Note: the PDK is modified. The flow below ran on IHP SG13G2 with a modified .lib file, in which the cells' delays, pin capacitances and power were randomly rescaled. The results are therefore not those of the original IHP SG13G2. The other PDK files (.lef, .gds, wire RC) are unchanged.

==> config.mk <==
export PLATFORM = ihp-sg13g2
export DESIGN_NAME = adder_share_arb
export DESIGN_NICKNAME = d
export VERILOG_FILES = /design/src/rtl/adder_share_arb.sv
export SDC_FILE = /design/constraint.sdc
export NUM_CORES = 1
export LEC_CHECK = 0
export BUFFER_PORTS_ARGS = -buffer_cell sg13g2_buf_2
export CORE_AREA = 24 24 87 90
export DETAILED_ROUTE_END_ITERATION = 8
export DIE_AREA = 0 0 111 114
export GPL_ROUTABILITY_DRIVEN = 0
export LIB_FILES = /design/modified/sg13g2_stdcell_typ_1p20V_25C.lib
export PLACE_DENSITY = 0.79
export SYNTH_ARGS = -nofsm -noshare
export SYNTH_HDL_FRONTEND = slang
export SYNTH_SLANG_ARGS = --single-unit
==> constraint.sdc <==
create_clock -name clk_i -period 3.63 [get_ports clk_i]
set_input_delay 0.726 -clock clk_i [delete_from_list [all_inputs] [get_ports clk_i]]
set_output_delay 0.726 -clock clk_i [all_outputs]
set_load 0.01 [all_outputs]
==> src/rtl/adder_share_arb.sv <==
// adder_share_arb: round-robin sharing of one signed L-bit adder among N
// requesters. The winning operand pair is added in the grant cycle and the
// sum, signed-overflow flag and requester ID land in a single-entry output
// register one cycle later. A new grant is only issued when that register
// is empty or being drained in the same cycle.
module adder_share_arb #(
   parameter  int L   = 4,
   parameter  int N   = 4,
   localparam int IDW = (N > 1) ? $clog2(N) : 1
) (
   input  logic             clk_i,
   input  logic             rst_n_i,
   input  logic [N-1:0]     req_valid_i,
   output logic [N-1:0]     req_ready_o,
   input  logic [N*L-1:0]   req_a_i,
   input  logic [N*L-1:0]   req_b_i,
   output logic             res_valid_o,
   input  logic             res_ready_i,
   output logic [L-1:0]     res_sum_o,
   output logic             res_ovf_o,
   output logic [IDW-1:0]   res_id_o
);

   // Unpacked per-requester operand views.
   logic [L-1:0]   op_a [N];
   logic [L-1:0]   op_b [N];

   // Round-robin pointer: index with the highest priority this cycle.
   logic [IDW-1:0] ptr_q;
   logic [IDW-1:0] ptr_d;

   // Output register; res_valid_q doubles as the EMPTY/FULL state bit.
   logic           res_valid_q;
   logic           res_valid_d;
   logic [L-1:0]   res_sum_q;
   logic [L-1:0]   res_sum_d;
   logic           res_ovf_q;
   logic           res_ovf_d;
   logic [IDW-1:0] res_id_q;
   logic [IDW-1:0] res_id_d;

   // Arbitration and datapath nets.
   logic           can_accept;
   logic           grant_found;
   logic [IDW-1:0] grant_idx;
   logic           xfer;
   logic [L-1:0]   sel_a;
   logic [L-1:0]   sel_b;
   logic [L-1:0]   add_sum;
   logic           add_ovf;

   genvar gi;
   generate
      for (gi = 0; gi < N; gi++) begin : g_unpack
         assign op_a[gi] = req_a_i[gi*L +: L];
         assign op_b[gi] = req_b_i[gi*L +: L];
      end
   endgenerate

   // The register can take a new result when empty or being drained now.
   assign can_accept = !res_valid_q || res_ready_i;

   // Search ptr, ptr+1, ... (mod N) for the first valid requester.
   always_comb begin
      int            idx;
      logic [IDW-1:0] idx_w;
      grant_found = 1'b0;
      grant_idx   = '0;
      idx         = 0;
      idx_w       = '0;
      for (int k = 0; k < N; k++) begin
         idx = int'(ptr_q) + k;
         if (idx >= N) begin
            idx = idx - N;
         end
         idx_w = IDW'(idx);
         if (!grant_found && req_valid_i[idx_w]) begin
            grant_found = 1'b1;
            grant_idx   = idx_w;
         end
      end
   end

   // A grant is suppressed while in reset or while the register is blocked.
   assign xfer = grant_found && can_accept && rst_n_i;

   generate
      for (gi = 0; gi < N; gi++) begin : g_ready
         assign req_ready_o[gi] = xfer && (grant_idx == IDW'(gi));
      end
   endgenerate

   // Shared adder: wrap-around sum, overflow when like-signed operands
   // produce a result of the opposite sign.
   assign sel_a   = op_a[grant_idx];
   assign sel_b   = op_b[grant_idx];
   assign add_sum = sel_a + sel_b;
   assign add_ovf = (sel_a[L-1] == sel_b[L-1]) && (add_sum[L-1] != sel_a[L-1]);

   // Next state: load on transfer (even while draining), empty on a bare drain.
   always_comb begin
      res_valid_d = res_valid_q;
      res_sum_d   = res_sum_q;
      res_ovf_d   = res_ovf_q;
      res_id_d    = res_id_q;
      ptr_d       = ptr_q;
      if (xfer) begin
         res_valid_d = 1'b1;
         res_sum_d   = add_sum;
         res_ovf_d   = add_ovf;
         res_id_d    = grant_idx;
         ptr_d       = (grant_idx == IDW'(N - 1)) ? '0 : grant_idx + IDW'(1);
      end else if (res_valid_q && res_ready_i) begin
         res_valid_d = 1'b0;
      end
   end

   // State register with synchronous active-low reset.
   always_ff @(posedge clk_i) begin
      if (!rst_n_i) begin
         res_valid_q <= 1'b0;
         res_sum_q   <= '0;
         res_ovf_q   <= 1'b0;
         res_id_q    <= '0;
         ptr_q       <= '0;
      end else begin
         res_valid_q <= res_valid_d;
         res_sum_q   <= res_sum_d;
         res_ovf_q   <= res_ovf_d;
         res_id_q    <= res_id_d;
         ptr_q       <= ptr_d;
      end
   end

   // Outputs come straight from the register.
   always_comb begin
      res_valid_o = res_valid_q;
      res_sum_o   = res_sum_q;
      res_ovf_o   = res_ovf_q;
      res_id_o    = res_id_q;
   end

endmodule
==> ihp-sg13g2_excerpts/config.mk <==
# Excerpt of ihp-sg13g2/config.mk
# A value set with ?= is a default, which the design's own settings replace.
export DONT_USE_CELLS += \
sg13g2_lgcp_1 \
sg13g2_sighold \
sg13g2_slgcp_1 \
sg13g2_dfrbp_2
export IO_PLACER_V ?= Metal2
export IO_PLACER_H ?= Metal3
export MIN_ROUTING_LAYER    ?= Metal2
export MAX_ROUTING_LAYER    ?= Metal5
==> ihp-sg13g2_excerpts/tech.lef <==
# Excerpt of ihp-sg13g2/lef/sg13g2_tech.lef
LAYER Metal2
  TYPE ROUTING ;
  DIRECTION VERTICAL ;
  PITCH 0.48 ;
  WIDTH 0.20 ;
END Metal2
LAYER Metal3
  TYPE ROUTING ;
  DIRECTION HORIZONTAL ;
  PITCH 0.42 ;
  WIDTH 0.20 ;
END Metal3
LAYER Metal4
  TYPE ROUTING ;
  DIRECTION VERTICAL ;
  PITCH 0.48 ;
  WIDTH 0.20 ;
END Metal4
LAYER Metal5
  TYPE ROUTING ;
  DIRECTION HORIZONTAL ;
  PITCH 0.42 ;
  WIDTH 0.20 ;
END Metal5
# Excerpt of ihp-sg13g2/lef/sg13g2_stdcell.lef
SITE CoreSite
  CLASS CORE ;
  SIZE 0.48 BY 3.78 ;
END CoreSite
==> ihp-sg13g2_excerpts/setRC.tcl <==
# Excerpt of ihp-sg13g2/setRC.tcl
# Resistance in kohm and capacitance in pF, per um of wire. Final timing uses extracted values instead.
set_layer_rc -layer Metal2 -resistance 2.53519E-03 -capacitance 1.69121E-04
set_layer_rc -layer Metal3 -resistance 1.54329E-03 -capacitance 1.82832E-04
set_layer_rc -layer Metal4 -resistance 6.31424E-04 -capacitance 1.66454E-04
set_layer_rc -layer Metal5 -resistance 6.84051E-04 -capacitance 8.57431E-05
set_wire_rc -signal -resistance 2.07259E-03 -capacitance 1.73072E-04
set_wire_rc -clock -resistance 2.48603E-03 -capacitance 1.44812E-04
==> ihp-sg13g2_excerpts/modified/cells.lib <==
/* modified .lib (not the original values) */
/* An excerpt, not the whole library; the values are the modified ones that the flow read. It holds,
   for a selection of cell families, the type with the most instances after synthesis of the first
   run. Some cells of the worst setup path after synthesis of the first run are included. Some of
   that path's arcs have their delay table, with only the index points near the path's slews and
   loads. Of an arc's conditions, only those that set its delay on the path are kept. The other
   tables are samples, cut to their first index points. Other cells, attributes and tables are
   omitted. */
/* /design/modified/sg13g2_stdcell_typ_1p20V_25C.lib (modified) */
library (sg13g2_stdcell_typ_1p20V_25C) {
  delay_model : table_lookup;
  capacitive_load_unit (1,pf);
  leakage_power_unit : "1pW";
  time_unit : "1ns";
  voltage_unit : "1V";
  input_threshold_pct_fall : 50;
  input_threshold_pct_rise : 50;
  nom_voltage : 1.2;
  output_threshold_pct_fall : 50;
  output_threshold_pct_rise : 50;
  slew_lower_threshold_pct_fall : 20;
  slew_lower_threshold_pct_rise : 20;
  slew_upper_threshold_pct_fall : 80;
  slew_upper_threshold_pct_rise : 80;
  power_lut_template (POWER_7x7ds1) {
    variable_1 : input_transition_time;
    variable_2 : total_output_net_capacitance;
  }
  lu_table_template (TIMING_DELAY_7x7ds1) {
    variable_1 : input_net_transition;
    variable_2 : total_output_net_capacitance;
  }
  power_lut_template (passive_POWER_7x1ds1) {
    variable_1 : input_transition_time;
  }
  cell (sg13g2_a21oi_1) {
    area : 9.072;
    cell_leakage_power : 200.335;
    pin (Y) {
      direction : "output";
      function : "!((A1*A2)+B1)";
      timing () {
        related_pin : "A2";
        timing_sense : negative_unate;
        timing_type : combinational;
        cell_rise (TIMING_DELAY_7x7ds1) {
          index_1 ("0.0186, 0.0966");
          index_2 ("0.001, 0.0234");
          values ( \
            "0.061539, 0.208825", \
            "0.0930994, 0.245993" \
          );
        }
      }
    }
    pin (A1) {
      direction : "input";
      capacitance : 0.00388796;
    }
    pin (A2) {
      direction : "input";
      capacitance : 0.00393384;
    }
    pin (B1) {
      direction : "input";
      capacitance : 0.00371299;
    }
  }
  cell (sg13g2_and4_1) {
    area : 14.5152;
    cell_leakage_power : 347.872;
    pin (X) {
      direction : "output";
      function : "(A*B*C*D)";
      timing () {
        related_pin : "B";
        timing_sense : positive_unate;
        timing_type : combinational;
        cell_fall (TIMING_DELAY_7x7ds1) {
          index_1 ("0.174, 0.3294");
          index_2 ("0.001, 0.0234");
          values ( \
            "0.163, 0.237899", \
            "0.207616, 0.287478" \
          );
        }
      }
    }
    pin (A) {
      direction : "input";
      capacitance : 0.00286742;
    }
    pin (B) {
      direction : "input";
      capacitance : 0.00301991;
    }
    pin (C) {
      direction : "input";
      capacitance : 0.00301434;
    }
    pin (D) {
      direction : "input";
      capacitance : 0.00302397;
    }
  }
  cell (sg13g2_buf_4) {
    area : 14.5152;
    pin (X) {
      direction : "output";
      function : "A";
      timing () {
        related_pin : "A";
        timing_sense : positive_unate;
        timing_type : combinational;
        cell_rise (TIMING_DELAY_7x7ds1) {
          index_1 ("0.0186, 0.0966");
          index_2 ("0.001, 0.0936");
          values ( \
            "0.0666109, 0.137684", \
            "0.105808, 0.177993" \
          );
        }
      }
    }
    pin (A) {
      direction : "input";
      capacitance : 0.00455364;
    }
  }
  cell (sg13g2_buf_8) {
    area : 23.5872;
    cell_leakage_power : 1572.41;
    pin (X) {
      direction : "output";
      function : "A";
    }
    pin (A) {
      direction : "input";
      capacitance : 0.0105359;
    }
  }
  cell (sg13g2_dfrbpq_1) {
    area : 48.9888;
    cell_leakage_power : 1010.82;
    pin (Q) {
      direction : "output";
      function : "IQ";
      timing () {
        related_pin : "CLK";
        timing_sense : non_unate;
        timing_type : rising_edge;
        cell_rise (TIMING_DELAY_7x7ds1) {
          index_1 ("0.0186, 0.0966");
          index_2 ("0.001, 0.0234");
          values ( \
            "0.151623, 0.214909", \
            "0.188067, 0.251911" \
          );
        }
      }
    }
    pin (CLK) {
      direction : "input";
      capacitance : 0.00401604;
      internal_power () {
        rise_power (passive_POWER_7x1ds1) {
          index_1 ("0.0186, 0.0966, 0.174");
          values ( \
            "0.0125934, 0.012153, 0.0121831" \
          );
        }
      }
    }
    pin (D) {
      direction : "input";
      capacitance : 0.00205845;
    }
    pin (RESET_B) {
      direction : "input";
      capacitance : 0.00737566;
    }
    ff (IQ,IQN) {
      clear : "RESET_B'";
      clocked_on : "CLK";
      next_state : "D";
    }
  }
  cell (sg13g2_inv_1) {
    area : 5.4432;
    cell_leakage_power : 92.6147;
    pin (Y) {
      direction : "output";
      function : "!(A)";
      timing () {
        related_pin : "A";
        timing_sense : negative_unate;
        timing_type : combinational;
        cell_rise (TIMING_DELAY_7x7ds1) {
          index_1 ("0.0186, 0.0966");
          index_2 ("0.001, 0.0234, 0.039");
          values ( \
            "0.0238551, 0.0984804, 0.148639", \
            "0.0462067, 0.14776, 0.199917" \
          );
        }
      }
    }
    pin (A) {
      direction : "input";
      capacitance : 0.00352696;
    }
  }
  cell (sg13g2_mux4_1) {
    area : 38.1024;
    cell_leakage_power : 1199.64;
    pin (X) {
      direction : "output";
      function : "(A0*(!S0*!S1))+(A1*(S0*!S1))+(A2*(!S0*S1))+(A3*(S0*S1))";
      timing () {
        related_pin : "S0";
        timing_sense : negative_unate;
        timing_type : combinational;
        when : "(A2 * !A3 * S1)";
        cell_fall (TIMING_DELAY_7x7ds1) {
          index_1 ("0.0186, 0.0966");
          index_2 ("0.001, 0.0234, 0.039");
          values ( \
            "0.313684, 0.444004, 0.508768", \
            "0.377429, 0.507522, 0.57246" \
          );
        }
      }
      internal_power () {
        related_pin : "S1";
        rise_power (POWER_7x7ds1) {
          index_1 ("0.0186, 0.0966");
          index_2 ("0.001, 0.0234");
          values ( \
            "0.00676719, 0.00703946", \
            "0.00703418, 0.00736397" \
          );
        }
      }
    }
    pin (A0) {
      direction : "input";
      capacitance : 0.00420142;
    }
    pin (A1) {
      direction : "input";
      capacitance : 0.00416721;
    }
    pin (A2) {
      direction : "input";
      capacitance : 0.00419939;
    }
    pin (A3) {
      direction : "input";
      capacitance : 0.00429264;
    }
    pin (S0) {
      direction : "input";
      capacitance : 0.0124557;
    }
    pin (S1) {
      direction : "input";
      capacitance : 0.00757726;
    }
  }
  cell (sg13g2_nand2_1) {
    area : 7.2576;
    cell_leakage_power : 185.24;
    pin (Y) {
      direction : "output";
      function : "!(A*B)";
    }
    pin (A) {
      direction : "input";
      capacitance : 0.00297251;
    }
    pin (B) {
      direction : "input";
      capacitance : 0.00306746;
    }
  }
  cell (sg13g2_nand3b_1) {
    area : 12.7008;
    pin (Y) {
      direction : "output";
      function : "!(!A_N*B*C)";
      timing () {
        related_pin : "B";
        timing_sense : negative_unate;
        timing_type : combinational;
        cell_fall (TIMING_DELAY_7x7ds1) {
          index_1 ("0.0186, 0.0966, 0.174");
          index_2 ("0.001, 0.0234");
          values ( \
            "0.0843472, 0.28863", \
            "0.121542, 0.338909", \
            "0.147024, 0.38556" \
          );
        }
      }
    }
    pin (A_N) {
      direction : "input";
      capacitance : 0.00228924;
    }
    pin (B) {
      direction : "input";
      capacitance : 0.00306228;
    }
    pin (C) {
      direction : "input";
      capacitance : 0.00307954;
    }
  }
  cell (sg13g2_nor3_1) {
    area : 9.072;
    cell_leakage_power : 174.004;
    pin (Y) {
      direction : "output";
      function : "!(A+B+C)";
      timing () {
        related_pin : "A";
        timing_sense : negative_unate;
        timing_type : combinational;
        cell_rise (TIMING_DELAY_7x7ds1) {
          index_1 ("0.0186, 0.0966");
          index_2 ("0.001, 0.0234, 0.039");
          values ( \
            "0.0936553, 0.336234, 0.502813", \
            "0.124855, 0.36964, 0.536741" \
          );
        }
      }
    }
    pin (A) {
      direction : "input";
      capacitance : 0.00385405;
    }
    pin (B) {
      direction : "input";
      capacitance : 0.00386849;
    }
    pin (C) {
      direction : "input";
      capacitance : 0.00371041;
    }
  }
  cell (sg13g2_o21ai_1) {
    area : 9.072;
    cell_leakage_power : 314.067;
    pin (Y) {
      direction : "output";
      function : "!((A1+A2)*B1)";
      timing () {
        related_pin : "A2";
        timing_sense : negative_unate;
        timing_type : combinational;
        cell_fall (TIMING_DELAY_7x7ds1) {
          index_1 ("0.0186, 0.0966, 0.174");
          index_2 ("0.001, 0.0234");
          values ( \
            "0.0464004, 0.157734", \
            "0.0738274, 0.199114", \
            "0.0888201, 0.233229" \
          );
        }
      }
    }
    pin (A1) {
      direction : "input";
      capacitance : 0.00424815;
    }
    pin (A2) {
      direction : "input";
      capacitance : 0.00420916;
    }
    pin (B1) {
      direction : "input";
      capacitance : 0.00404413;
    }
  }
  cell (sg13g2_or2_1) {
    area : 9.072;
    cell_leakage_power : 271.152;
    pin (X) {
      direction : "output";
      function : "(A+B)";
      timing () {
        related_pin : "A";
        timing_sense : positive_unate;
        timing_type : combinational;
        cell_rise (TIMING_DELAY_7x7ds1) {
          index_1 ("0.0186, 0.0966, 0.174");
          index_2 ("0.001, 0.0234");
          values ( \
            "0.079477, 0.172501", \
            "0.131878, 0.225639", \
            "0.165671, 0.260658" \
          );
        }
      }
    }
    pin (A) {
      direction : "input";
      capacitance : 0.00313531;
    }
    pin (B) {
      direction : "input";
      capacitance : 0.00291734;
    }
  }
  cell (sg13g2_tiehi) {
    area : 7.2576;
    cell_leakage_power : 144.585;
    pin (L_HI) {
      direction : "output";
      function : "1";
    }
  }
  cell (sg13g2_xnor2_1) {
    area : 14.5152;
    cell_leakage_power : 338.895;
    pin (Y) {
      direction : "output";
      function : "!(A^B)";
      timing () {
        related_pin : "A";
        timing_sense : non_unate;
        timing_type : combinational;
        cell_rise (TIMING_DELAY_7x7ds1) {
          index_1 ("0.0186, 0.0966");
          index_2 ("0.001, 0.0234");
          values ( \
            "0.0576599, 0.1976", \
            "0.0868541, 0.231698" \
          );
        }
      }
      internal_power () {
        related_pin : "B";
        rise_power (POWER_7x7ds1) {
          index_1 ("0.0186, 0.0966");
          index_2 ("0.001, 0.0234, 0.039");
          values ( \
            "0.00636373, 0.00633728, 0.0061929", \
            "0.00609398, 0.0062201, 0.00618945" \
          );
        }
      }
    }
    pin (A) {
      direction : "input";
      capacitance : 0.0081516;
    }
    pin (B) {
      direction : "input";
      capacitance : 0.00737805;
    }
  }
}
Results with the modified .lib:
Word-level counts from Yosys, hierarchy flattened --
Cells that the tools add are included.
Operators by class: $lt $le $gt $ge 9, bitwise logic cells 1, reductions and logical operators 18, equal/unequal tests 5, mux-type cells 29, add/sub/neg operators 9
Operator list (count):
- $mux 2 | 9
- $bmux 4 s2 | 2
- $mux 4 | 4
- $ge 3x3->1 const B | 4
- $lt 2x3->1 const B | 4
- $logic_and 1x1->1 | 11
- $mux 1 | 10
- $bmux 1 s2 | 4
- $sub 2x1->2 const B | 4
- $add 2x2->3 const B | 2
- $add 4x4->4 | 1
- $eq 2x2->1 const B | 2
- $logic_not 1->1 | 4
- $add 2x1->3 const B | 1
- $ge 2x3->1 const B | 1
- $not 2->3 | 1
- $add 2x1->2 const B | 1
- $eq 2x1->1 const B | 1
- $logic_not 2->1 | 1
- $reduce_bool 2->1 | 1
- $eq 1x1->1 | 1
- $logic_or 1x1->1 | 1
- $ne 1x1->1 | 1
Storage, ports and cells: bits of input ports 39, flip-flop bits (word level) 10, word-level logic and storage cells 76

Depth between registers and ports, before layout --
Gate-level depths: netlist of the first run.
depth after elaboration 21, gate-level depth with buffers 10, gate-level depth less buffers 8

Worst setup path after synthesis of the first run --
OpenSTA, ideal clock, no wires.
path type input-to-reg, from input req_valid_i[0], to register res_ovf_q, in the netlist res_ovf_o, data required time 3.496 ns, setup time 0.134 ns, path buffers 1, slack 1.229 ns, data arrival time 2.266 ns, cell stages on the path 9, cells stage by stage a21oi_1 o21ai_1 a22oi_1 buf_4 mux4_1 nand3_1 nand3b_1 and4_1 nor3_1
Between the ends: word-level cells in the longest chain between the ends 19
RTL lines:
- start: declaration | line 13 | input logic [N-1:0] req_valid_i,
- $bmux 1 s2 | line 77 | if (!grant_found && req_valid_i[idx_w]) begin
- $mux 1 (not written as such) | line 77
- $mux 1 | line 77
- $logic_not 1->1 | line 77
- $logic_and 1x1->1 | line 77
- $mux 1 | line 77
- $logic_not 1->1 | line 77
- $logic_and 1x1->1 | line 77
- [2 not listed]
- $logic_and 1x1->1 | line 77
- $mux 2 | line 77
- $not 2->3 (not written as such) | line 95, 96
- $bmux 4 s2 (on tied branches) | line 95, 96
- $mux 4 (on tied branches) (2 in series) | line 95, 96
- $add 4x4->4 | line 97 | assign add_sum = sel_a + sel_b;
- $ne 1x1->1 | line 98 | assign add_ovf = (sel_a[L-1] == sel_b[L-1]) && (add_sum[L-1] != sel_a[L-1]);
- $logic_and 1x1->1 | line 98
- end signal: assignment | line 129 | res_ovf_q <= res_ovf_d;
- end: declaration | line 37 | logic res_ovf_q;
Several ways; a longest one is shown, not always the timed one. The select of a mux whose other input is x is not followed. A chain may end at the register's enable or synchronous reset.

Worst setup path after layout of the first run --
from input req_valid_i[0], to output req_ready_o[3]
Between the ends: word-level cells in the longest chain between the ends 15
RTL lines:
- $bmux 1 s2 | line 77
- $mux 1 (not written as such) | line 77
- $mux 1 | line 77
- $logic_not 1->1 | line 77
- $logic_and 1x1->1 | line 77
- $mux 1 | line 77
- $logic_not 1->1 | line 77
- $logic_and 1x1->1 | line 77
- $mux 1 | line 77
- $logic_not 1->1 | line 77
- $logic_and 1x1->1 | line 77
- $mux 1 | line 77
- $logic_and 1x1->1 (2 in series) | line 85 | assign xfer = grant_found && can_accept && rst_n_i;
- $logic_and 1x1->1 * | line 89 | assign req_ready_o[gi] = xfer && (grant_idx == IDW'(gi));
- end: declaration | line 14 | output logic [N-1:0] req_ready_o,
Mark *: on every way between the ends. The rest lies on a longest branch, timed or not. The select of a mux whose other input is x is not followed.

Cells and area after synthesis of the first run, for the excerpt's cell types --
Instances and area:
- dfrbpq_1 | count 10, area 489.9 sq um
- nand2_1 | count 10, area 72.6 sq um
- a21oi_1 | count 9, area 81.6 sq um
- mux4_1 | count 8, area 304.8 sq um
- o21ai_1 | count 7, area 63.5 sq um
- inv_1 | count 7, area 38.1 sq um
- xnor2_1 | count 6, area 87.1 sq um
- nor3_1 | count 3, area 27.2 sq um
- buf_8 | count 2, area 47.2 sq um
- buf_4 | count 2, area 29.0 sq um
- or2_1 | count 2, area 18.1 sq um
- and4_1 | count 1, area 14.5 sq um
- nand3b_1 | count 1, area 12.7 sq um
- tiehi | count 1, area 7.3 sq um
- other types (14) | count 26, area 259.3 sq um
- all cells | count 95, area 1553.0 sq um

Cell delays on the worst setup path before layout of the first run --
OpenSTA, ideal clock, no wires.
Start of the path: path type input-to-reg, arrival at the input port 0.7260 ns
Arcs:
- a21oi_1 | pins A2 to Y, edge in and out fall to rise, slew at the input 0.0000 ns, load 0.0044 pF, cell delay 0.0765 ns
- o21ai_1 | pins A2 to Y, edge in and out rise to fall, slew at the input 0.0697 ns, load 0.0039 pF, cell delay 0.0801 ns
- a22oi_1 | pins A2 to Y, edge in and out fall to rise, slew at the input 0.0548 ns, load 0.0048 pF, cell delay 0.1092 ns
- buf_4 | pins A to X, edge in and out rise to rise, slew at the input 0.0953 ns, load 0.0552 pF, cell delay 0.1474 ns
- mux4_1 | pins S0 to X, edge in and out rise to fall, slew at the input 0.0680 ns, load 0.0248 pF, cell delay 0.4900 ns
- nand3_1 | pins A to Y, edge in and out fall to rise, slew at the input 0.1686 ns, load 0.0032 pF, cell delay 0.1054 ns
- nand3b_1 | pins B to Y, edge in and out rise to fall, slew at the input 0.0872 ns, load 0.0134 pF, cell delay 0.2361 ns
- and4_1 | pins B to X, edge in and out fall to fall, slew at the input 0.2082 ns, load 0.0039 pF, cell delay 0.1827 ns
- nor3_1 | pins A to Y, edge in and out fall to rise, slew at the input 0.0384 ns, load 0.0020 pF, cell delay 0.1129 ns
End of the path: data arrival time 2.2664 ns, data required time 3.4958 ns, slack 1.2294 ns

Results with the modified .lib:
==> results.yml, run 1 <==
critical_path:
  cp-start-kind: "input pin"
  reg2regPathDepth: 10
  r2r-start: "ptr_q[0]$_SDFFE_PN0P_"
  cp-end-kind: "primary output"
  crit_path_max_fanout: 7
  r2r-end: "res_sum_o[3]$_SDFFE_PN0P_"
  crit_required_ns: 2.90
  critical_path_class: "input pin to primary output"
  arrival_ns: 2.30
  cp-startpoint: "req_valid_i[0]"
  rrSetupSlack_ns: 1.04
power_and_ir_drop:
  pwr-share-clk_pct: 9.5
  pwr-share-seq_pct: 53.3
  p_comb_share_pct: 37.3
  power_leakage_nw: 288
  powerDensity_mw_per_mm2: 189
  swShare_pct: 30.1
  max-vdd-ir-drop_mv: 1.37
  internal-power_uw: 272
  switchingPower_uw: 118
logic_synthesis:
  synthesis.area_mm2: 0.00155
  netlist_top_cells_count: "dfrbpq_1, nand2_1, a21oi_1"
  synth-seq-cells: 10
  synth_ff_type: "dfrbpq_1"
  ys_types: 28
  yosysTopAreaCell: "dfrbpq_1"
  ys_seq_area_share_pct: 31.5
  syn_avg_cell_area_um2: 16.3
  synth_top_area_share_pct: 31.5
  yosys_warnings: 1
  synthTopCellsByArea: "dfrbpq_1, mux4_1, xnor2_1, a21oi_1, nand2_1"
  syn-instance-count: 95
clock_network:
  clk_latency_ns: 0.16
  cts-resized-gates: 0
  cts_inserted_buffers: 3
  clockBufferDepth: 2
  cts_setup_buffers: 0
  clock-sinks: 10
  root_buffer: "buf_2"
  cts_tree: "done"
  h-tree-depth: 1
  ctsHoldBuffers: 0
  clk_pin_slew_ns: 0.06
floorplanning:
  design.core.area_mm2: 0.00380
  row_count: 16
  die_h_um: 114
  dieArea_mm2: 0.0127
  io_pins: 51
  tap_cells: 0
  start_util_pct: 40.8
  die_x_um: 111
sta:
  setup_violations: 0
  holdWs_ns: 0.334
  rsz0062_at_grt: "false"
  fin_crit_ns: 3.03
  period_share_pct: 83.4
  worstMarginPinSlew_ns: 0.525
  drv_fanout: 0
  fmax_mhz: 330
  max_slew_margin_pct: 79.0
  fin_worst_skew_ns: 0.00240
  finalMaxSlewViolations: 0
  finalSetupTns_ns: 0
  hold_violations: 0
global_routing:
  antenna_found_initial: 0
  first_global_vias: 948
  grt_use_total_pct: 4.68
  grt_max_degree: 9
  grt_pass1_wl_um: 6320
  grt_overflow: 0
detailed_routing:
  drc: 0
  wirelength_um: 4170
  wl_per_cell_um: 26.4
  vias_per_cell: 5.60
  drt-pass1-iter-count: 4
  drt_iter0_markers: 73
  ant_nets: 0
  via_count: 885
final_layout:
  fillerInstances: 224
  final_area_mm2: 0.00206
  area_growth_pct: 32.6
  drive_gt1_share_pct: 34.8
  nets: 199
  antenna_cells: 0
hold_path:
  hp-start: "res_sum_o[1]$_SDFFE_PN0P_"
  worstHoldEndpoint: "res_sum_o[1]$_SDFFE_PN0P_"
  min_path_cells: 2
  hold_path.class: "register to register"
run_status:
  outcome: "completed"
placed_design:
  hpwl_um: 3720
  dpl_cell_area_mm2: 0.00203
  portBuffers: 50
job:
  max_cap_violations: 0
==> metal layers <==
metal	share of wire, %	wire length [µm]	track usage [%]
Metal2	49	2060	11.6
Metal3	48	2010	7.59
Metal4	2.4	101	0
Metal5	0	0	0
==> state kept, by name (all words and copies together) (netlist names) <==
signal	cells
res_sum_o	4
res_ovf_o	1
res_id_o	2
res_valid_o	1
ptr_q	2
==> cells by family (layout without fill, tap and decap cells) <==
family | Yosys count | in the layout | share of synthesized area, %
AOI/OAI and AO/OA | 21 | 21 | 13.2
xor gates and xnor gates | 7 | 7 | 6.54
buffers and inverters | 12 | 66 | 7.83
DFF | 10 | 10 | 31.5
muxes | 8 | 8 | 19.6
other | 1 | 10 | 0.467
and+or+nand+nor | 36 | 36 | 20.8
==> cell type report <==
| class | instances | area (µm²) | area share (%) |
|---|---|---|---|
| Clock buffer | 3 | 27.2 | 1.32 |
| Timing Repair Buffer | 56 | 497 | 24.1 |
| Tie cell | 10 | 72.6 | 3.52 |
| Inverter | 7 | 38.1 | 1.85 |
| Sequential cell | 10 | 490 | 23.8 |
| Multi-Input combinational cell | 72 | 934 | 45.4 |
==> worst max-delay path by stage <==
| stage | to | slack, ns | cells after the start |
|---|---|---|---|
| after global placement | res_sum_o[3]$_SDFFE_PN0P_ | 0.62 | 11 |
| after global routing | req_ready_o[3] | 0.45 | 9 |
| final | req_ready_o[3] | 0.60 | 9 |
| after floorplan | res_ovf_o$_SDFFE_PN0P_ | 1.23 | 9 |
| after CTS | req_ready_o[3] | 0.60 | 9 |
| after detailed placement | res_sum_o[3]$_SDFFE_PN0P_ | 0.51 | 11 |
==> through the flow <==
stage	setup WS (ns)	power [mW]	std cells	util, %
finish	0.604	0.390	158	54.2
global route	0.452	0.415	158	54.2
CTS	0.602	0.393	158	54.2
detailed placement	0.512	0.357	155	53.4
global placement	0.621	0.351	155	53.4
floorplan	1.23	0.319	104	-
==> layout by cell type (no fill, tap or decap), types with 2 or more instances in the layout <==
| cell type | count |
|---|---|
| mux4_1 | 8 |
| nand2_1 | 10 |
| dfrbpq_1 | 10 |
| o21ai_1 | 7 |
| nor2_1 | 3 |
| inv_1 | 7 |
| xnor2_1 | 6 |
| nor3_1 | 3 |
| or2_1 | 2 |
| nand3_1 | 8 |
| a21oi_1 | 9 |
| buf_2 | 53 |
| buf_1 | 6 |
| a22oi_1 | 3 |
| tiehi | 10 |
| nand2b_1 | 2 |
==> worst max-delay path, cell delays in order <==
cell	delay, ns
buf_2	0.07
a21oi_1	0.10
o21ai_1	0.09
a22oi_1	0.43
buf_1	0.25
buf_1	0.24
inv_1	0.11
nor3_1	0.16
buf_2	0.12
==> power by group through the flow <==
| stage | Clock (mW) | Combinational [mW] | Sequential [mW] |
|---|---|---|---|
| final | 0.0369 | 0.146 | 0.208 |
| after global routing | 0.0436 | 0.162 | 0.209 |
| after CTS | 0.0383 | 0.146 | 0.208 |
| after detailed placement | 0 | 0.146 | 0.211 |
| after global placement | 0 | 0.141 | 0.210 |
| after floorplan | 0 | 0.106 | 0.213 |
No activity file was read; power rests on OpenSTA's default activity.
==> run 2: changes to the inputs <==
==> config.mk (replaced) <==
export PLATFORM = ihp-sg13g2
export DESIGN_NAME = adder_share_arb
export DESIGN_NICKNAME = d
export VERILOG_FILES = /design/src/rtl/adder_share_arb.sv
export SDC_FILE = /design/constraint.sdc
export NUM_CORES = 1
export LEC_CHECK = 0
export ABC_AREA = 1
export BUFFER_PORTS_ARGS = -buffer_cell sg13g2_buf_2
export CORE_MARGIN = 24
export CORE_UTILIZATION = 46
export DETAILED_ROUTE_END_ITERATION = 8
export GPL_ROUTABILITY_DRIVEN = 0
export LIB_FILES = /design/modified/sg13g2_stdcell_typ_1p20V_25C.lib
export PLACE_DENSITY = 0.87
export SYNTH_ARGS = -nofsm -noshare
export SYNTH_HDL_FRONTEND = slang
export SYNTH_SLANG_ARGS = --single-unit
==> constraint.sdc (replaced) <==
create_clock -name clk_i -period 2.5 [get_ports clk_i]
set_input_delay 0.5 -clock clk_i [delete_from_list [all_inputs] [get_ports clk_i]]
set_output_delay 0.5 -clock clk_i [all_outputs]
set_load 0.01 [all_outputs]
Results with the modified .lib:
==> results.yml, run 2 <==
global_routing:
  antenna_found_initial: 0
  grt_use_total_pct: 5.71
  grt_max_degree: 9
  first_global_vias: 1308
  grt_pass1_wl_um: 8180
  grt_overflow: 0
logic_synthesis:
  synth_top_area_share_pct: 25.0
  synth-seq-cells: 10
  synthTopCellsByArea: "dfrbpq_1, nor2_1, nand2_1, a21oi_1, nor2_2"
  yosys_warnings: 1
  netlist_top_cells_count: "nor2_1, nand2_1, inv_1"
  syn_avg_cell_area_um2: 10.9
  yosysTopAreaCell: "dfrbpq_1"
  ys_types: 23
  synthesis.area_mm2: 0.00196
  synth_ff_type: "dfrbpq_1"
  ys_seq_area_share_pct: 25.0
  syn-instance-count: 180
  synth.most_common_cell: "nor2_1"
critical_path:
  crit_required_ns: 2.54
  r2r-end: "res_ovf_o$_SDFFE_PN0P_"
  crit_path_max_fanout: 4
  endpoint: "res_ovf_o$_SDFFE_PN0P_"
  cp-startpoint: "req_valid_i[3]"
  reg2regPathDepth: 20
  arrival_ns: 2.54
  rrSetupSlack_ns: 0.04
  critical_path_class: "input pin to register"
  cp-end-kind: "register"
  cp-start-kind: "input pin"
  r2r-start: "ptr_q[0]$_SDFFE_PN0P_"
job:
  max_cap_violations: 0
detailed_routing:
  wirelength_um: 5970
  vias_per_cell: 4.99
  drt_iter0_markers: 97
  drc: 0
  ant_nets: 0
  wl_per_cell_um: 20.1
  via_count: 1481
  drt-pass1-iter-count: 4
sta:
  hold_violations: 0
  finalMaxSlewViolations: 0
  fin_worst_skew_ns: 0.000284
  fmax_mhz: 400
  worstMarginPinSlew_ns: 0.385
  fin_crit_ns: 2.50
  setup_violations: 1
  drv_fanout: 0
  period_share_pct: 100
  fin_ws_ns: -0.00155
  max_slew_margin_pct: 84.7
  rsz0062_at_grt: "true"
final_layout:
  drive_gt1_share_pct: 45.8
  area_growth_pct: 61.8
  mostFrequentLayoutCells: "buf_2, buf_1, nor2_2"
  antenna_cells: 0
  final_common_cell: "buf_2"
  largest_register_ffs: 4
  nets: 338
  fillerInstances: 195
clock_network:
  root_buffer: "buf_2"
  cts_tree: "done"
  clock-sinks: 10
  clk_pin_slew_ns: 0.06
  ctsHoldBuffers: 0
  clk_latency_ns: 0.16
  clockBufferDepth: 2
  h-tree-depth: 1
  cts_inserted_buffers: 3
placed_design:
  hpwl_um: 4580
  portBuffers: 50
  post-place-ws_ns: -0.142
floorplanning:
  tap_cells: 0
  die_h_um: 113
  design.core.area_mm2: 0.00395
  dieArea_mm2: 0.0128
  io_pins: 51
  die_x_um: 113
  row_count: 16
  start_util_pct: 49.7
run_status:
  violations: "setup timing"
  outcome: "finished with violations"
hold_path:
  hold_path.class: "register to register"
run 2: cell count changes in the layout (fill, tap and decap cells not counted), sizes merged, moves of 2 or more:
cell / delta
inv: +15
nand2b: -2
a21oi: +13
nand2: +30
nor2: +38
mux4: -8
nor2b: +8
buf: +52
run 2: how the worst min path moves through the flow:
stage / from / end / slack, ns / cells past startpoint
detailed placement: res_sum_o[1]$_SDFFE_PN0P_ / res_sum_o[1]$_SDFFE_PN0P_ / 0.32 / 2
CTS: res_sum_o[1]$_SDFFE_PN0P_ / res_sum_o[1]$_SDFFE_PN0P_ / 0.34 / 2
finish: res_sum_o[1]$_SDFFE_PN0P_ / res_sum_o[1]$_SDFFE_PN0P_ / 0.34 / 2
floorplan: res_id_o[0]$_SDFFE_PN0P_ / res_id_o[0]$_SDFFE_PN0P_ / 0.33 / 2
global route: res_id_o[0]$_SDFFE_PN0P_ / res_id_o[0]$_SDFFE_PN0P_ / 0.37 / 2
global placement: res_id_o[1]$_SDFFE_PN0P_ / res_id_o[1]$_SDFFE_PN0P_ / 0.32 / 2
run 2: through the flow:
stage	TNS (ns)	util, %	cell area (µm²)	std cells	hold slack (ns)
after detailed placement	-0.317	69.8	2760	279	0.324
after global routing	-0.587	80.4	3170	297	0.370
after global placement	-0.133	69.8	2760	279	0.321
final	-0.00155	80.4	3170	297	0.343
after floorplan	0	-	2030	189	0.334
after CTS	0	70.5	2780	282	0.343
run 2: what timing repair did:
| item | 4_1_cts | 5_1_grt |
|---|---|---|
| endpoints found under the hold margin | 0 | 0 |
| resized for setup | 0 | 54 |
| setup endpoints to repair | 0 | 7 |
| setup buffers | 0 | 15 |
run 2: layer usage:
layer   vias to the layer above  wire length [µm]  global-route usage, %
Metal5                        -                15                      0
Metal1                      803                 -                      -
Metal2                      639              3330                   14.0
Metal4                        4               155                      0
Metal3                       35              2470                   9.40
run 2: cell type report:
class                           count  area (µm²)  area share, %
Multi-Input combinational cell    144        1460           46.1
Timing Repair Buffer              108         991           31.2
Sequential cell                    10         494           15.6
Inverter                           22         127           4.00
Tie cell                           10        72.6           2.29
Clock buffer                        3        27.2          0.858
run 2: logic make-up (layout without fill, tap and decap cells):
family	Yosys count	in the layout	synth area share, %
and+or+nand+nor	107	107	46.4
AOI/OAI and AO/OA	32	32	16.3
buffers and inverters	25	133	8.23
DFF	10	10	25.0
xor gates and xnor gates	5	5	3.70
other	1	10	0.370
run 2: worst max-delay path, cell delays in order:
cell,delay (ns)
buf_2,0.07
inv_2,0.05
buf_1,0.07
a21oi_1,0.10
nor2_2,0.14
nand4_1,0.20
buf_2,0.12
nand2_2,0.08
buf_1,0.10
nand2_2,0.14
o21ai_1,0.20
nor2_2,0.11
nor2_2,0.12
a21oi_2,0.11
nor2b_2,0.09
nor2b_2,0.08
a21oi_2,0.10
a21oi_2,0.09
nor2b_1,0.07
Power of run 2 is left out: the tool's default activity adds up to more than one toggle a clock period on the data nets, which glitch-free logic cannot reach.
==> run 3: changes to the inputs <==
--- a/config.mk
+++ b/config.mk
@@ -13,6 +13,7 @@
 export GPL_ROUTABILITY_DRIVEN = 0
 export LIB_FILES = /design/modified/sg13g2_stdcell_typ_1p20V_25C.lib
 export PLACE_DENSITY = 0.87
+export REMOVE_ABC_BUFFERS = 1
 export SYNTH_ARGS = -nofsm -noshare
 export SYNTH_HDL_FRONTEND = slang
 export SYNTH_SLANG_ARGS = --single-unit
Results with the modified .lib:
==> results.yml, run 3 (synthesized netlist as in run 2, its figures left out) <==
final_layout:
  nets: 332
  area_growth_pct: 61.8
  antenna_cells: 0
  largest_register_ffs: 4
  fin_cells: 291
  fillerInstances: 185
  drive_gt1_share_pct: 47.1
  mostFrequentLayoutCells: "buf_2, buf_1, nor2_2"
  final_common_cell: "buf_2"
global_routing:
  grt_pass1_wl_um: 7780
  grt_overflow: 0
  grt_max_degree: 9
  grt_use_total_pct: 5.37
  first_global_vias: 1336
  antenna_found_initial: 0
detailed_routing:
  via_count: 1461
  ant_nets: 0
  wl_per_cell_um: 19.8
  drt_iter0_markers: 71
  drt-pass1-iter-count: 4
  drc: 0
  wirelength_um: 5760
  vias_per_cell: 5.02
floorplanning:
  design.core.area_mm2: 0.00395
  start_util_pct: 49.7
  dieArea_mm2: 0.0128
  row_count: 16
  die_x_um: 113
  die_h_um: 113
  tap_cells: 0
  io_pins: 51
sta:
  fin_worst_skew_ns: 0.00369
  max_slew_margin_pct: 91.0
  finalMaxSlewViolations: 0
  fin_ws_ns: 0.0597
  fmax_mhz: 410
  drv_fanout: 0
  period_share_pct: 97.6
  rsz0062_at_grt: "true"
  setup_violations: 0
  worstMarginPinSlew_ns: 0.226
  fin_crit_ns: 2.44
  hold_violations: 0
critical_path:
  critical_path_class: "input pin to register"
  rrSetupSlack_ns: 0.07
  cp_cell_sequence: "buf_16, buf_8, nor2_2, a21oi_2, nor2_2, nor2_2, buf_2, nand2_2, nor2b_2, nand2_2, buf_8, o21ai_1, nor2_2, nand2_2, a21oi_2, nor2b_2, nor2b_2, a21oi_2, a21oi_2, nor2b_1"
  cp-end-kind: "register"
  crit_slowest_cell: "nor2b_2"
  path_delay_family: "simple AND/OR/NAND/NOR gates"
  cp_num_buf_inv: 4
  cp-start-kind: "input pin"
  arrival_ns: 2.48
  crit_path_max_fanout: 5
  crit_required_ns: 2.54
  cp_slowest_stage_delay_ns: 0.22
clock_network:
  clock-sinks: 10
  root_buffer: "buf_2"
  clockBufferDepth: 2
  cts_tree: "done"
  clk_latency_ns: 0.16
  h-tree-depth: 1
  clk_pin_slew_ns: 0.07
  cts_inserted_buffers: 3
  ctsHoldBuffers: 0
placed_design:
  hpwl_um: 4440
  dp_cells: 275
  portBuffers: 50
  post-place-ws_ns: -0.132
hold_path:
  hold_path.class: "register to register"
run_status:
  outcome: "completed"
job:
  max_cap_violations: 0
## run 3: timing repair
action	4_1_cts	5_1_grt
gates resized for setup	0	61
setup endpoints to repair	0	7
setup buffers	0	13
## run 3: per-layer routing
| layer | track usage [%] | vias to the layer above | routed length, µm |
|---|---|---|---|
| Metal1 | - | 792 | - |
| Metal2 | 12.6 | 633 | 3010 |
| Metal3 | 9.23 | 36 | 2590 |
| Metal4 | 0 | 0 | 159 |
| Metal5 | 0 | - | 0 |
## run 3: tightest hold or removal path, delay by kind of cell (launching register included)
kind	cells	cell delay, ns
AND/OR/NAND/NOR	1	0.04
flip-flops	1	0.19
AO/OA/AOI/OAI	1	0.08
## run 3: final timing paths
path	startpoint	cells past startpoint	end
setup / recovery	req_valid_i[0]	20	res_ovf_o$_SDFFE_PN0P_
hold / removal	res_id_o[0]$_SDFFE_PN0P_	2	res_id_o[0]$_SDFFE_PN0P_
setup reg to reg	ptr_q[0]$_SDFFE_PN0P_	20	res_ovf_o$_SDFFE_PN0P_
hold reg to reg	res_id_o[0]$_SDFFE_PN0P_	2	res_id_o[0]$_SDFFE_PN0P_
## run 3: metrics by stage
stage               util (%)  instance area, µm²  hold slack (ns)  setup TNS [ns]
floorplan                  -                1990            0.334          -0.163
global placement        69.3                2730            0.323          -0.111
detailed placement      69.3                2730            0.324          -0.291
CTS                     69.9                2760            0.345               0
global route            80.4                3170            0.364          -0.385
finish                  80.4                3170            0.341               0
## run 3: cell type report
class / instances / area [µm²] / area share (%)
multi-input cells: 144 / 1460 / 46.1
repair buffers: 102 / 987 / 31.1
tie cells: 10 / 72.6 / 2.29
clock buffers: 3 / 27.2 / 0.858
inverters: 22 / 131 / 4.12
flip-flops and latches: 10 / 492 / 15.5
Power of run 3 is left out for the same reason.
